$ cat config.mk
export PLATFORM = asap7
export DESIGN_NAME = game_ctrl
export DESIGN_NICKNAME = d
export VERILOG_FILES = /design/src/rtl/game_ctrl_pkg.sv /design/src/rtl/game_ctrl_btn_edge.sv /design/src/rtl/game_ctrl.sv
export SDC_FILE = /design/constraint.sdc
export NUM_CORES = 1
export LEC_CHECK = 0
export ABC_AREA = 1
export BUFFER_PORTS_ARGS = -buffer_cell BUFx2_ASAP7_75t_R
export CORE_MARGIN = 2
export CORE_UTILIZATION = 50
export CORNER = TC
export DETAILED_ROUTE_END_ITERATION = 12
export PLACE_DENSITY = 0.78
export SETUP_SLACK_MARGIN = 30.0
export SYNTH_ARGS = -nofsm -noshare
export SYNTH_HDL_FRONTEND = slang
export SYNTH_HIERARCHICAL = 1
export SYNTH_MINIMUM_KEEP_SIZE = 0
export SYNTH_SLANG_ARGS = --single-unit
$ cat constraint.sdc
# times in ps, capacitances in fF
create_clock -name clk -period 260 [get_ports clk]
set_clock_uncertainty 15 [all_clocks]
set_input_delay 39 -clock clk [delete_from_list [all_inputs] [get_ports clk]]
set_output_delay 39 -clock clk [all_outputs]
set_load 1 [all_outputs]
$ cat src/rtl/game_ctrl_pkg.sv
// Shared game constants: FSM state codes, playfield geometry and score helpers.
package game_ctrl_pkg;

  typedef enum logic [2:0] {
    ST_IDLE  = 3'd0,
    ST_SERVE = 3'd1,
    ST_PLAY  = 3'd2,
    ST_POINT = 3'd3,
    ST_OVER  = 3'd4
  } state_t;

  localparam int unsigned PF_VBUF_W   = 320;
  localparam int unsigned PF_VBUF_H   = 240;
  localparam int unsigned PF_GROUND_Y = 220;
  localparam int unsigned PF_NET_POS  = 160;

  localparam int unsigned COORD_W = 12;
  localparam int unsigned SCORE_W = 4;

  // Score increment that sticks at the top of the counter range.
  function automatic logic [SCORE_W-1:0] sat_inc(input logic [SCORE_W-1:0] s);
    return (s == '1) ? s : s + SCORE_W'(1);
  endfunction

endpackage

$ cat src/rtl/game_ctrl_btn_edge.sv
// Start-button synchronizer with registered rising-edge pulse.
module btn_edge (
  input  logic clk,
  input  logic rst_n,
  input  logic btn,
  output logic pulse
);

  logic sync0;
  logic sync1;

  always_ff @(posedge clk or negedge rst_n) begin
    if (!rst_n) begin
      sync0 <= 1'b0;
      sync1 <= 1'b0;
      pulse <= 1'b0;
    end else begin
      sync0 <= btn;
      sync1 <= sync0;
      pulse <= sync0 & ~sync1;
    end
  end

endmodule

$ cat src/rtl/game_ctrl.sv
// Match controller: serve/rally/point sequencing, landing detection and scoring.
module game_ctrl
  import game_ctrl_pkg::*;
#(
  parameter int unsigned VBUF_W      = PF_VBUF_W,
  parameter int unsigned VBUF_H      = PF_VBUF_H,
  parameter int unsigned GROUND_Y    = PF_GROUND_Y,
  parameter int unsigned NET_POS     = PF_NET_POS,
  parameter int unsigned BALL_SIZE   = 32,
  parameter int unsigned WIN_SCORE   = 7,
  parameter int unsigned HOLD_FRAMES = 60,
  parameter int unsigned RST_CYCLES  = 4
) (
  input  logic               clk,
  input  logic               reset_n,
  input  logic               frame_tick,
  input  logic               start_btn,
  input  logic [COORD_W-1:0] ball_pos_x,
  input  logic [COORD_W-1:0] ball_pos_y,
  output logic               round_rst_n,
  output logic               freeze,
  output logic               serve_side,
  output logic [SCORE_W-1:0] score_l,
  output logic [SCORE_W-1:0] score_r,
  output logic               game_over,
  output logic [2:0]         state
);

  localparam int unsigned CNT_MAX = (HOLD_FRAMES > RST_CYCLES) ? HOLD_FRAMES : RST_CYCLES;
  localparam int unsigned CNT_W   = $clog2(CNT_MAX + 1);
  localparam int unsigned SUM_W   = COORD_W + 1;

  if (GROUND_Y > VBUF_H || NET_POS > VBUF_W || BALL_SIZE > GROUND_Y) begin : g_bad_cfg
    $error("game_ctrl: inconsistent playfield parameters");
  end

  logic start_pulse;

  btn_edge u_btn_edge (
    .clk   (clk),
    .rst_n (reset_n),
    .btn   (start_btn),
    .pulse (start_pulse)
  );

  state_t             state_q, state_nxt;
  logic [CNT_W-1:0]   cnt_q, cnt_nxt;
  logic               fresh_q;
  logic [SCORE_W-1:0] score_l_nxt, score_r_nxt;
  logic               serve_nxt, freeze_nxt, round_rst_n_nxt, game_over_nxt;
  logic [SUM_W-1:0]   ball_bottom_c, ball_cx_c;
  logic               landing_c, right_scores_c, win_c;

  // fresh_q marks the first cycle spent in a state; ticks there are not acted on.
  assign ball_bottom_c  = SUM_W'(ball_pos_y) + SUM_W'(BALL_SIZE);
  assign ball_cx_c      = SUM_W'(ball_pos_x) + SUM_W'(BALL_SIZE / 2);
  assign landing_c      = frame_tick && !fresh_q && (ball_bottom_c >= SUM_W'(GROUND_Y));
  assign right_scores_c = ball_cx_c < SUM_W'(NET_POS);
  assign win_c          = (score_l >= SCORE_W'(WIN_SCORE)) || (score_r >= SCORE_W'(WIN_SCORE));

  always_comb begin
    state_nxt   = state_q;
    cnt_nxt     = cnt_q;
    score_l_nxt = score_l;
    score_r_nxt = score_r;
    serve_nxt   = serve_side;
    case (state_q)
      ST_IDLE, ST_OVER: begin
        if (start_pulse) begin
          score_l_nxt = '0;
          score_r_nxt = '0;
          serve_nxt   = 1'b0;
          cnt_nxt     = '0;
          state_nxt   = ST_SERVE;
        end
      end
      ST_SERVE: begin
        if (cnt_q == CNT_W'(RST_CYCLES - 1)) begin
          cnt_nxt   = '0;
          state_nxt = ST_PLAY;
        end else begin
          cnt_nxt = cnt_q + CNT_W'(1);
        end
      end
      ST_PLAY: begin
        if (landing_c) begin
          if (right_scores_c) begin
            score_r_nxt = sat_inc(score_r);
            serve_nxt   = 1'b1;
          end else begin
            score_l_nxt = sat_inc(score_l);
            serve_nxt   = 1'b0;
          end
          cnt_nxt   = '0;
          state_nxt = ST_POINT;
        end
      end
      ST_POINT: begin
        if (frame_tick && !fresh_q) begin
          if (cnt_q == CNT_W'(HOLD_FRAMES - 1)) begin
            cnt_nxt   = '0;
            state_nxt = win_c ? ST_OVER : ST_SERVE;
          end else begin
            cnt_nxt = cnt_q + CNT_W'(1);
          end
        end
      end
      default: begin
        cnt_nxt   = '0;
        state_nxt = ST_IDLE;
      end
    endcase

    // Mover controls follow the state being entered so they register alongside it.
    freeze_nxt      = (state_nxt == ST_IDLE) || (state_nxt == ST_POINT) || (state_nxt == ST_OVER);
    round_rst_n_nxt = !((state_nxt == ST_IDLE) || (state_nxt == ST_SERVE));
    game_over_nxt   = (state_nxt == ST_OVER);
  end

  always_ff @(posedge clk or negedge reset_n) begin
    if (!reset_n) begin
      state_q     <= ST_IDLE;
      cnt_q       <= '0;
      fresh_q     <= 1'b0;
      score_l     <= '0;
      score_r     <= '0;
      serve_side  <= 1'b0;
      freeze      <= 1'b1;
      round_rst_n <= 1'b0;
      game_over   <= 1'b0;
    end else begin
      state_q     <= state_nxt;
      cnt_q       <= cnt_nxt;
      fresh_q     <= (state_nxt != state_q);
      score_l     <= score_l_nxt;
      score_r     <= score_r_nxt;
      serve_side  <= serve_nxt;
      freeze      <= freeze_nxt;
      round_rst_n <= round_rst_n_nxt;
      game_over   <= game_over_nxt;
    end
  end

  assign state = state_q;

endmodule

# == After elaboration in Yosys (flattened, before gate mapping) ==
# Cells that the tools add are included.
# totals
regBits,25
inputBits,28
out_inout_bits,15
word_cells,84
# classes
add_sub_neg,5
magnitude_cmp,4
n_eq_ne,19
mux,26
bitwise_logic,2
n_reduce_logical,16
# op_table
operator,count
$mux 6,5
$mux 4,7
$pmux 6 s4,1
$mux 3,6
$pmux 4 s2,2
$add 12x5->13 const B,1
$add 12x6->13 const B,1
$ge 13x8->1 const B,1
$lt 13x8->1 const B,1
$ne 2x2->1 const B,6
$pmux 3 s4,1
$reduce_and 5->1,2
$eq 3x2->1 const B,3
$add 4x1->4 const B,2
$eq 4x4->1 const B,2
$ge 4x3->1 const B,2
$add 6x1->6 const B,1
$eq 3x1->1 const B,2
$eq 3x3->1 const B,2
$eq 6x2->1 const B,1
$eq 6x6->1 const B,1
$logic_not 3->1,2
$reduce_and 3->1,2
$logic_or 1x1->1,4
10 further kinds,14

# == Depth between registers and ports, before layout ==
# Gate-level depths: netlist of run 1.
# depth
depth_word,9
depth_mapped,10
depth_no_buf,9

# == Hierarchy ==
# The synthesis of run 1 kept the hierarchy.
# modules_own_cells
mod,instances,cells_per_inst,area_per_inst_um2,seq_area_each_um2
game_ctrl,1,188,25.019,7.961
btn_edge,1,8,1.487,1.137

# == Worst setup path after synthesis of run 1 ==
# Ideal clock, no wire load.
# synth_timing
path_type,reg2reg
from,register score_r[0] (netlist name)
to,register score_l[0]
setup_ps,23.4
arrival_time_ps,259.8
t_required_ps,221.6
setup_slack_ps,-38.2
stages_incl_launch_ff,10
path_buffers,0
synth_period_minus_slack_ps,298.2
cell_sequence,DFFASRHQNx1 -> NOR2x2 -> AOI21x1 -> NAND2x1 -> INVx6 -> NOR2x2 -> OAI21x1 -> OAI21x1 -> OAI21x1 -> NAND2x2
# synth_lines
element,line_no,source
to (signal assigned),game_ctrl.sv:135,score_l <= score_l_nxt;
to (decl),game_ctrl.sv:23,"output logic [SCORE_W-1:0] score_l,"

==> impl_metrics.yaml, run 1 <==
run_status:
  status: "finished, violations left"
  violations: "negative setup slack"
cells_and_area:
  fill_cells: 232
  drive_gt1_frac: 0.547
  instances_no_fill: 368
  antenna_cells: 0
  nNetsFinal: 345
  syn2layout_area_growth_pct: 45.5
timing:
  timing.fmax_mhz: 3560
  hold_violations: 0
  relSlewSlack: 0.676
  grt_setup_unrepaired: "yes"
  worst_pin_slew_ps: 104
  fin_ws_ps: -21.1
  period_minus_slack_ps: 281
  final-setup-viol-count: 15
  worst_hold_slack_ps: 15.0
  period_share: 1.08
  finalMaxSlewViolations: 0
  tns_ps: -228
worst_setup_path:
  worstPathRequired_ps: 281
  cp-start-kind: "flip-flop"
  worst_setup_path_end_kind: "flip-flop"
  path_max_fanout: 10
  setup.worst_path.class: "reg -> reg"
  cp.arrival_ps: 302
cts:
  cts_tree: "done"
  clk_pin_slew_ps: 43
  cts_buffers: 3
  h-tree-depth: 1
  clock_latency_ps: 51
  cts_root_buf: "BUFx2"
  clock_sinks: 24
  clockBufferDepth: 2
die:
  io_pins: 43
  row_count: 26
  die_h_um: 11.3
  die_w_um: 11.3
  coreArea_um2: 50.4
  start_util: 0.526
  die_area_um2: 127
synth:
  syn_avg_cell_area_um2: 0.135
  synth-seq-cells: 24
  synth_cells: 196
  netlist_area_um2: 26.5
  async_flop_share: 1.00
  synth_ff_type: "DFFASRHQNx1"
  synth.area.top_cells: "DFFASRHQNx1 34%, NAND2x2 6.6%, OAI21x1 6.6%"
  synth_cell_type_count: 30
  synthTopCellsByCount: "25 x INVx1, 24 x DFFASRHQNx1, 15 x OAI21x1"
  ys_warn_count: 33
  synth_seq_area_share: 0.343
  yosysTopAreaCellShare: 0.343
  synth_area_leader_cell: "DFFASRHQNx1"
  synth.most_common_cell: "INVx1"
power:
  power.total_uw: 711
  p_per_area_nw_per_um2: 18400
  max-vdd-ir-drop_mv: 4.76
  p_leak_nw: 36.8
detailed_routing:
  vias_per_cell: 5.52
  drtIter0Drc: 50
  drtAntennaViolNets: 0
  first_pass_iters: 4
  wl_m4_um: 61
  wl_per_cell_um: 1.50
  wirelength_m2_um: 202
  vias: 2033
  wl_m3_um: 273
  wirelength_um: 552
  drc: 0
placed_design:
  placed_cells: 339
  port_buffers: 36
  dp_slack_ps: -20.9
  place.gp.congestion: 0.545
  dp_hpwl_um: 411
grt:
  grt_pass1_wl_um: 913
  track_usage: 0.0548
  globalRouteOverflowTotal: 0
  grt_pass1_vias: 1959
  grt_max_degree: 24
min_path:
  hold_class: "in -> reg"
run:
  cap_viol_max_count: 0
==> final timing paths <==
path | endpoint | cells after the start | slack (ps) | start
setup reg to reg | score_l[1] | 10 | -21 | cnt_q[0]
max in group asynchronous | cnt_q[1] | 5 | 155 | reset_n
min in group asynchronous | freeze | 5 | 15 | reset_n
setup / recovery | score_l[1] | 10 | -21 | cnt_q[0]
hold reg to reg | u_btn_edge/pulse | 2 | 43 | u_btn_edge/sync1
hold / removal | u_btn_edge/sync0 | 4 | 15 | start_btn
==> flip-flops by register name, summed over array words and instances, names as in the netlist <==
name,flops
u_btn_edge/sync1,1
round_rst_n,1
u_btn_edge/sync0,1
game_over,1
state,2
serve_side,1
u_btn_edge/pulse,1
cnt_q,6
freeze,1
score_r,4
fresh_q,1
score_l,4
==> where the power goes <==
part / internal [mW] / leakage [nW] / total, mW / switching [mW]
clock network: 0.0249 / 0.443 / 0.0590 / 0.0342
logic: 0.244 / 32.6 / 0.511 / 0.267
registers: 0.120 / 3.74 / 0.140 / 0.0203
total: 0.389 / 36.8 / 0.711 / 0.322
==> per-stage QoR <==
stage                     cell area, µm²   util
after floorplan                     27.7      -
after global placement              34.7  0.688
after detailed placement            34.7  0.688
after CTS                           37.9  0.751
after global routing                38.6  0.765
final                               38.6  0.765
==> layout make-up <==
cell class              instances  area (µm²)  share of cell area
multi-input cells             124        14.9               0.386
repair buffers                100        9.26               0.240
flip-flops and latches         24        9.10               0.236
inverters                      40        2.36              0.0612
well taps                      52        1.52              0.0393
tie cells                      24        1.05              0.0272
clock buffers                   4       0.394              0.0102
==> cells in the final DEF (no fill, tap or decap), drive strengths merged <==
master,count
AOI22,2
OAI21,15
AO21,7
TIEHI,24
OA21,2
INV,40
OAI22,1
AOI21,9
NOR2,22
OR3,5
AND2,9
NAND3,9
NAND2,26
BUF,104
AND3,10
OR2,1
DFFASRHQN,24
XOR2,3
NOR3,3
==> kinds of logic after synthesis <==
group / synth area share
other: 0.00330
xor gates and xnor gates: 0.0182
buffers and inverters: 0.114
AOI/OAI and AO/OA: 0.153
DFF: 0.343
and+or+nand+nor: 0.368
==> worst max-delay path: stages (launching register included) <==
cell and delay (ps):
DFFASRHQNx1 77, NOR2x2 20, NAND2x2 18, NOR2x2 15
OAI21x1 16, INVx1 15, OAI21x1 14, OAI21x1 16
BUFx6f 25, OAI21x1 16, NAND2x2 15
==> timing repair <==
item	4_1_cts	5_1_grt
cloned	1	0
setup buffers	9	7
endpoints found under the hold margin	25	0
pin swaps	9	5
gates resized for setup	38	5
setup endpoints to repair	30	32
hold buffers	8	0
==> routing by layer <==
metal,track usage,share of wire
M6,0,0
M2,0.116,0.37
M7,0,0
M4,0.0244,0.11
M5,0.0142,0.025
M3,0.111,0.49
Power figures use the tool's default switching activity.
==> run 2, diff against run 1 <==
--- a/config.mk
+++ b/config.mk
@@ -12,7 +12,7 @@
 export CORNER = TC
 export DETAILED_ROUTE_END_ITERATION = 12
 export PLACE_DENSITY = 0.78
-export SETUP_SLACK_MARGIN = 30.0
+export SETUP_SLACK_MARGIN = 2.0
 export SYNTH_ARGS = -nofsm -noshare
 export SYNTH_HDL_FRONTEND = slang
 export SYNTH_HIERARCHICAL = 1
==> run 2 against run 1 <==
Via count is 4.5% lower. Final cell count is 3.8% lower. Largest cell class unchanged. Sequential power hardly changed. Critical path depth stayed put. Global-route usage is 0.56 points lower. The flow still finishes with violations (negative setup slack). Wire length is 10% lower. First-iteration DRC count is 14% lower. Final area is 5.8% lower. Utilization is 4.5 points lower.
==> impl_metrics.yaml, run 2 (synthesized netlist as in run 1, its figures left out) <==
run_status:
  status: "finished, violations left"
  violations: "negative setup slack"
detailed_routing:
  vias_per_cell: 5.48
  wirelength_um: 495
  first_pass_iters: 2
  drtIter0Drc: 43
  drc: 0
  vias: 1941
  drtAntennaViolNets: 0
  wl_per_cell_um: 1.40
grt:
  track_usage: 0.0493
  grt_pass1_wl_um: 823
  grt_pass1_vias: 1829
  globalRouteOverflowTotal: 0
  grt_max_degree: 25
timing:
  tns_ps: -194
  finalMaxSlewViolations: 0
  relSlewSlack: 0.647
  hold_violations: 0
  grt_setup_unrepaired: "yes"
  timing.fmax_mhz: 3590
  final-setup-viol-count: 16
  worst_pin_slew_ps: 113
  fin_ws_ps: -18.6
  period_minus_slack_ps: 279
  period_share: 1.07
worst_setup_path:
  worst_setup_path_end_kind: "flip-flop"
  crit_start: "game_over"
  cp.buffers_inverters: 3
  cp.arrival_ps: 297
  crit_path_top_delay_cell: "DFFASRHQNx1"
  reg2reg_from: "game_over"
  crit_top_cell: "OAI21x1"
  slowest_delay_ps: 84
  worstPathRequired_ps: 279
  path_cells: "INVx3 -> NOR2x2 -> NAND2x2 -> OAI21x1 -> INVx1 -> OAI21x1 -> OAI21x1 -> BUFx6f -> OAI21x1 -> NAND2x2"
  path_max_fanout: 10
  cp_top_family: "flip-flops"
  setup.worst_path.class: "reg -> reg"
  cp-start-kind: "flip-flop"
power:
  p_leak_nw: 31.0
  p_per_area_nw_per_um2: 18500
  max-vdd-ir-drop_mv: 4.22
  power.share.clock: 0.065
  power.total_uw: 671
  p_comb_frac: 0.726
  power.switching_uw: 309
  cellInternalPower_uw: 363
  seqPwrFrac: 0.209
  switching_share: 0.460
cts:
  cts_buffers: 3
  clockBufferDepth: 2
  h-tree-depth: 1
  cts_root_buf: "BUFx2"
  clock_latency_ps: 49
  clock_sinks: 24
  clk_pin_slew_ps: 39
  cts_tree: "done"
cells_and_area:
  syn2layout_area_growth_pct: 37.1
  utilization: 0.721
  final_cell_mix: "44 x BUFx2, 40 x BUFx3, 24 x DFFASRHQNx1, 24 x TIEHIx1, 23 x INVx1"
  nNetsFinal: 332
  regMostFlops: "cnt_q"
  drive_gt1_frac: 0.510
  antenna_cells: 0
  reg_top3: "cnt_q (6), score_l (4), score_r (4)"
  stdcell_area_um2: 36.3
  largest_reg_flops: 6
  layout_commonest_cell: "BUFx2"
die:
  die_h_um: 11.3
  io_pins: 43
  start_util: 0.526
  row_count: 26
  die_w_um: 11.3
  coreArea_um2: 50.4
  die_area_um2: 127
placed_design:
  place.gp.congestion: 0.558
  dp_hpwl_um: 411
  placed_area_um2: 34.6
  port_buffers: 36
min_path:
  hold_class: "in -> reg"
  hold_path.startpoint: "start_btn"
run:
  cap_viol_max_count: 0
run 2: cell count changes in the layout (fill, tap and decap cells not counted):
cell / previous run / this run
NAND2x2: 16 / 15
BUFx3: 50 / 40
NAND2x1: 10 / 11
INVx1: 19 / 23
BUFx2: 36 / 44
INVx2: 9 / 8
BUFx8: 1 / 0
INVx3: 6 / 4
INVx4: 4 / 3
BUFx6f: 17 / 6
run 2: cell type report:
type,count,area (µm²)
clock buffer,3,0.219
fill,268,14.1
inverter,40,2.25
multi-input combinational,124,14.8
sequential,24,9.10
tap,52,1.52
tie,24,1.05
timing repair buffer,87,7.36
run 2: path summary, 6_finish.rpt:
| kind | endpoint | slack (ps) | cells after the start |
|---|---|---|---|
| min | u_btn_edge/sync0 | 2 | 3 |
| min in group asynchronous | cnt_q[1] | 15 | 3 |
| max reg2reg | score_l[0] | -19 | 10 |
| min reg2reg | u_btn_edge/pulse | 44 | 2 |
| max in group asynchronous | cnt_q[0] | 149 | 4 |
| max | score_l[0] | -19 | 10 |
run 2: timing repair:
item / 4_1_cts / 5_1_grt
pin swaps: 8 / 3
gates cloned: 1 / 0
setup buffers: 2 / 5
hold buffers: 5 / 0
setup endpoints to repair: 15 / 17
hold endpoints to repair: 24 / 0
resized for setup: 7 / 2
run 2: stage by stage:
| stage | hold slack, ps | worst slack [ps] | instances |
|---|---|---|---|
| 2_1_floorplan | -2.67 | -35.4 | 218 |
| 3_3_place_gp | 29.5 | -11.7 | 338 |
| 3_5_place_dp | 29.7 | -15.9 | 338 |
| 4_1_cts | 0.825 | -18.1 | 349 |
| 5_1_grt | -0.291 | -26.6 | 354 |
| 6_report | 1.62 | -18.6 | 354 |
run 2: layer usage:
layer  vias to the layer above  wire, µm  track usage
M1                         794         -            -
M2                        1028       184        0.107
M3                         102       240       0.0967
M4                          17        57       0.0225
M5                           0        13       0.0129
M6                           0         0            0
M7                           -         0            0
run 2: power by group through the flow:
| stage | combinational, mW | clock, mW | sequential [mW] |
|---|---|---|---|
| 2_1_floorplan | 0.306 | 0 | 0.147 |
| 3_3_place_gp | 0.431 | 0 | 0.143 |
| 3_5_place_dp | 0.434 | 0 | 0.144 |
| 4_1_cts | 0.459 | 0.0445 | 0.141 |
| 5_1_grt | 0.508 | 0.0475 | 0.142 |
| 6_report | 0.487 | 0.0434 | 0.141 |
run 2: worst min-delay path, stage by stage:
cell and delay, ps:
BUFx2 15, BUFx2 17, BUFx2 17
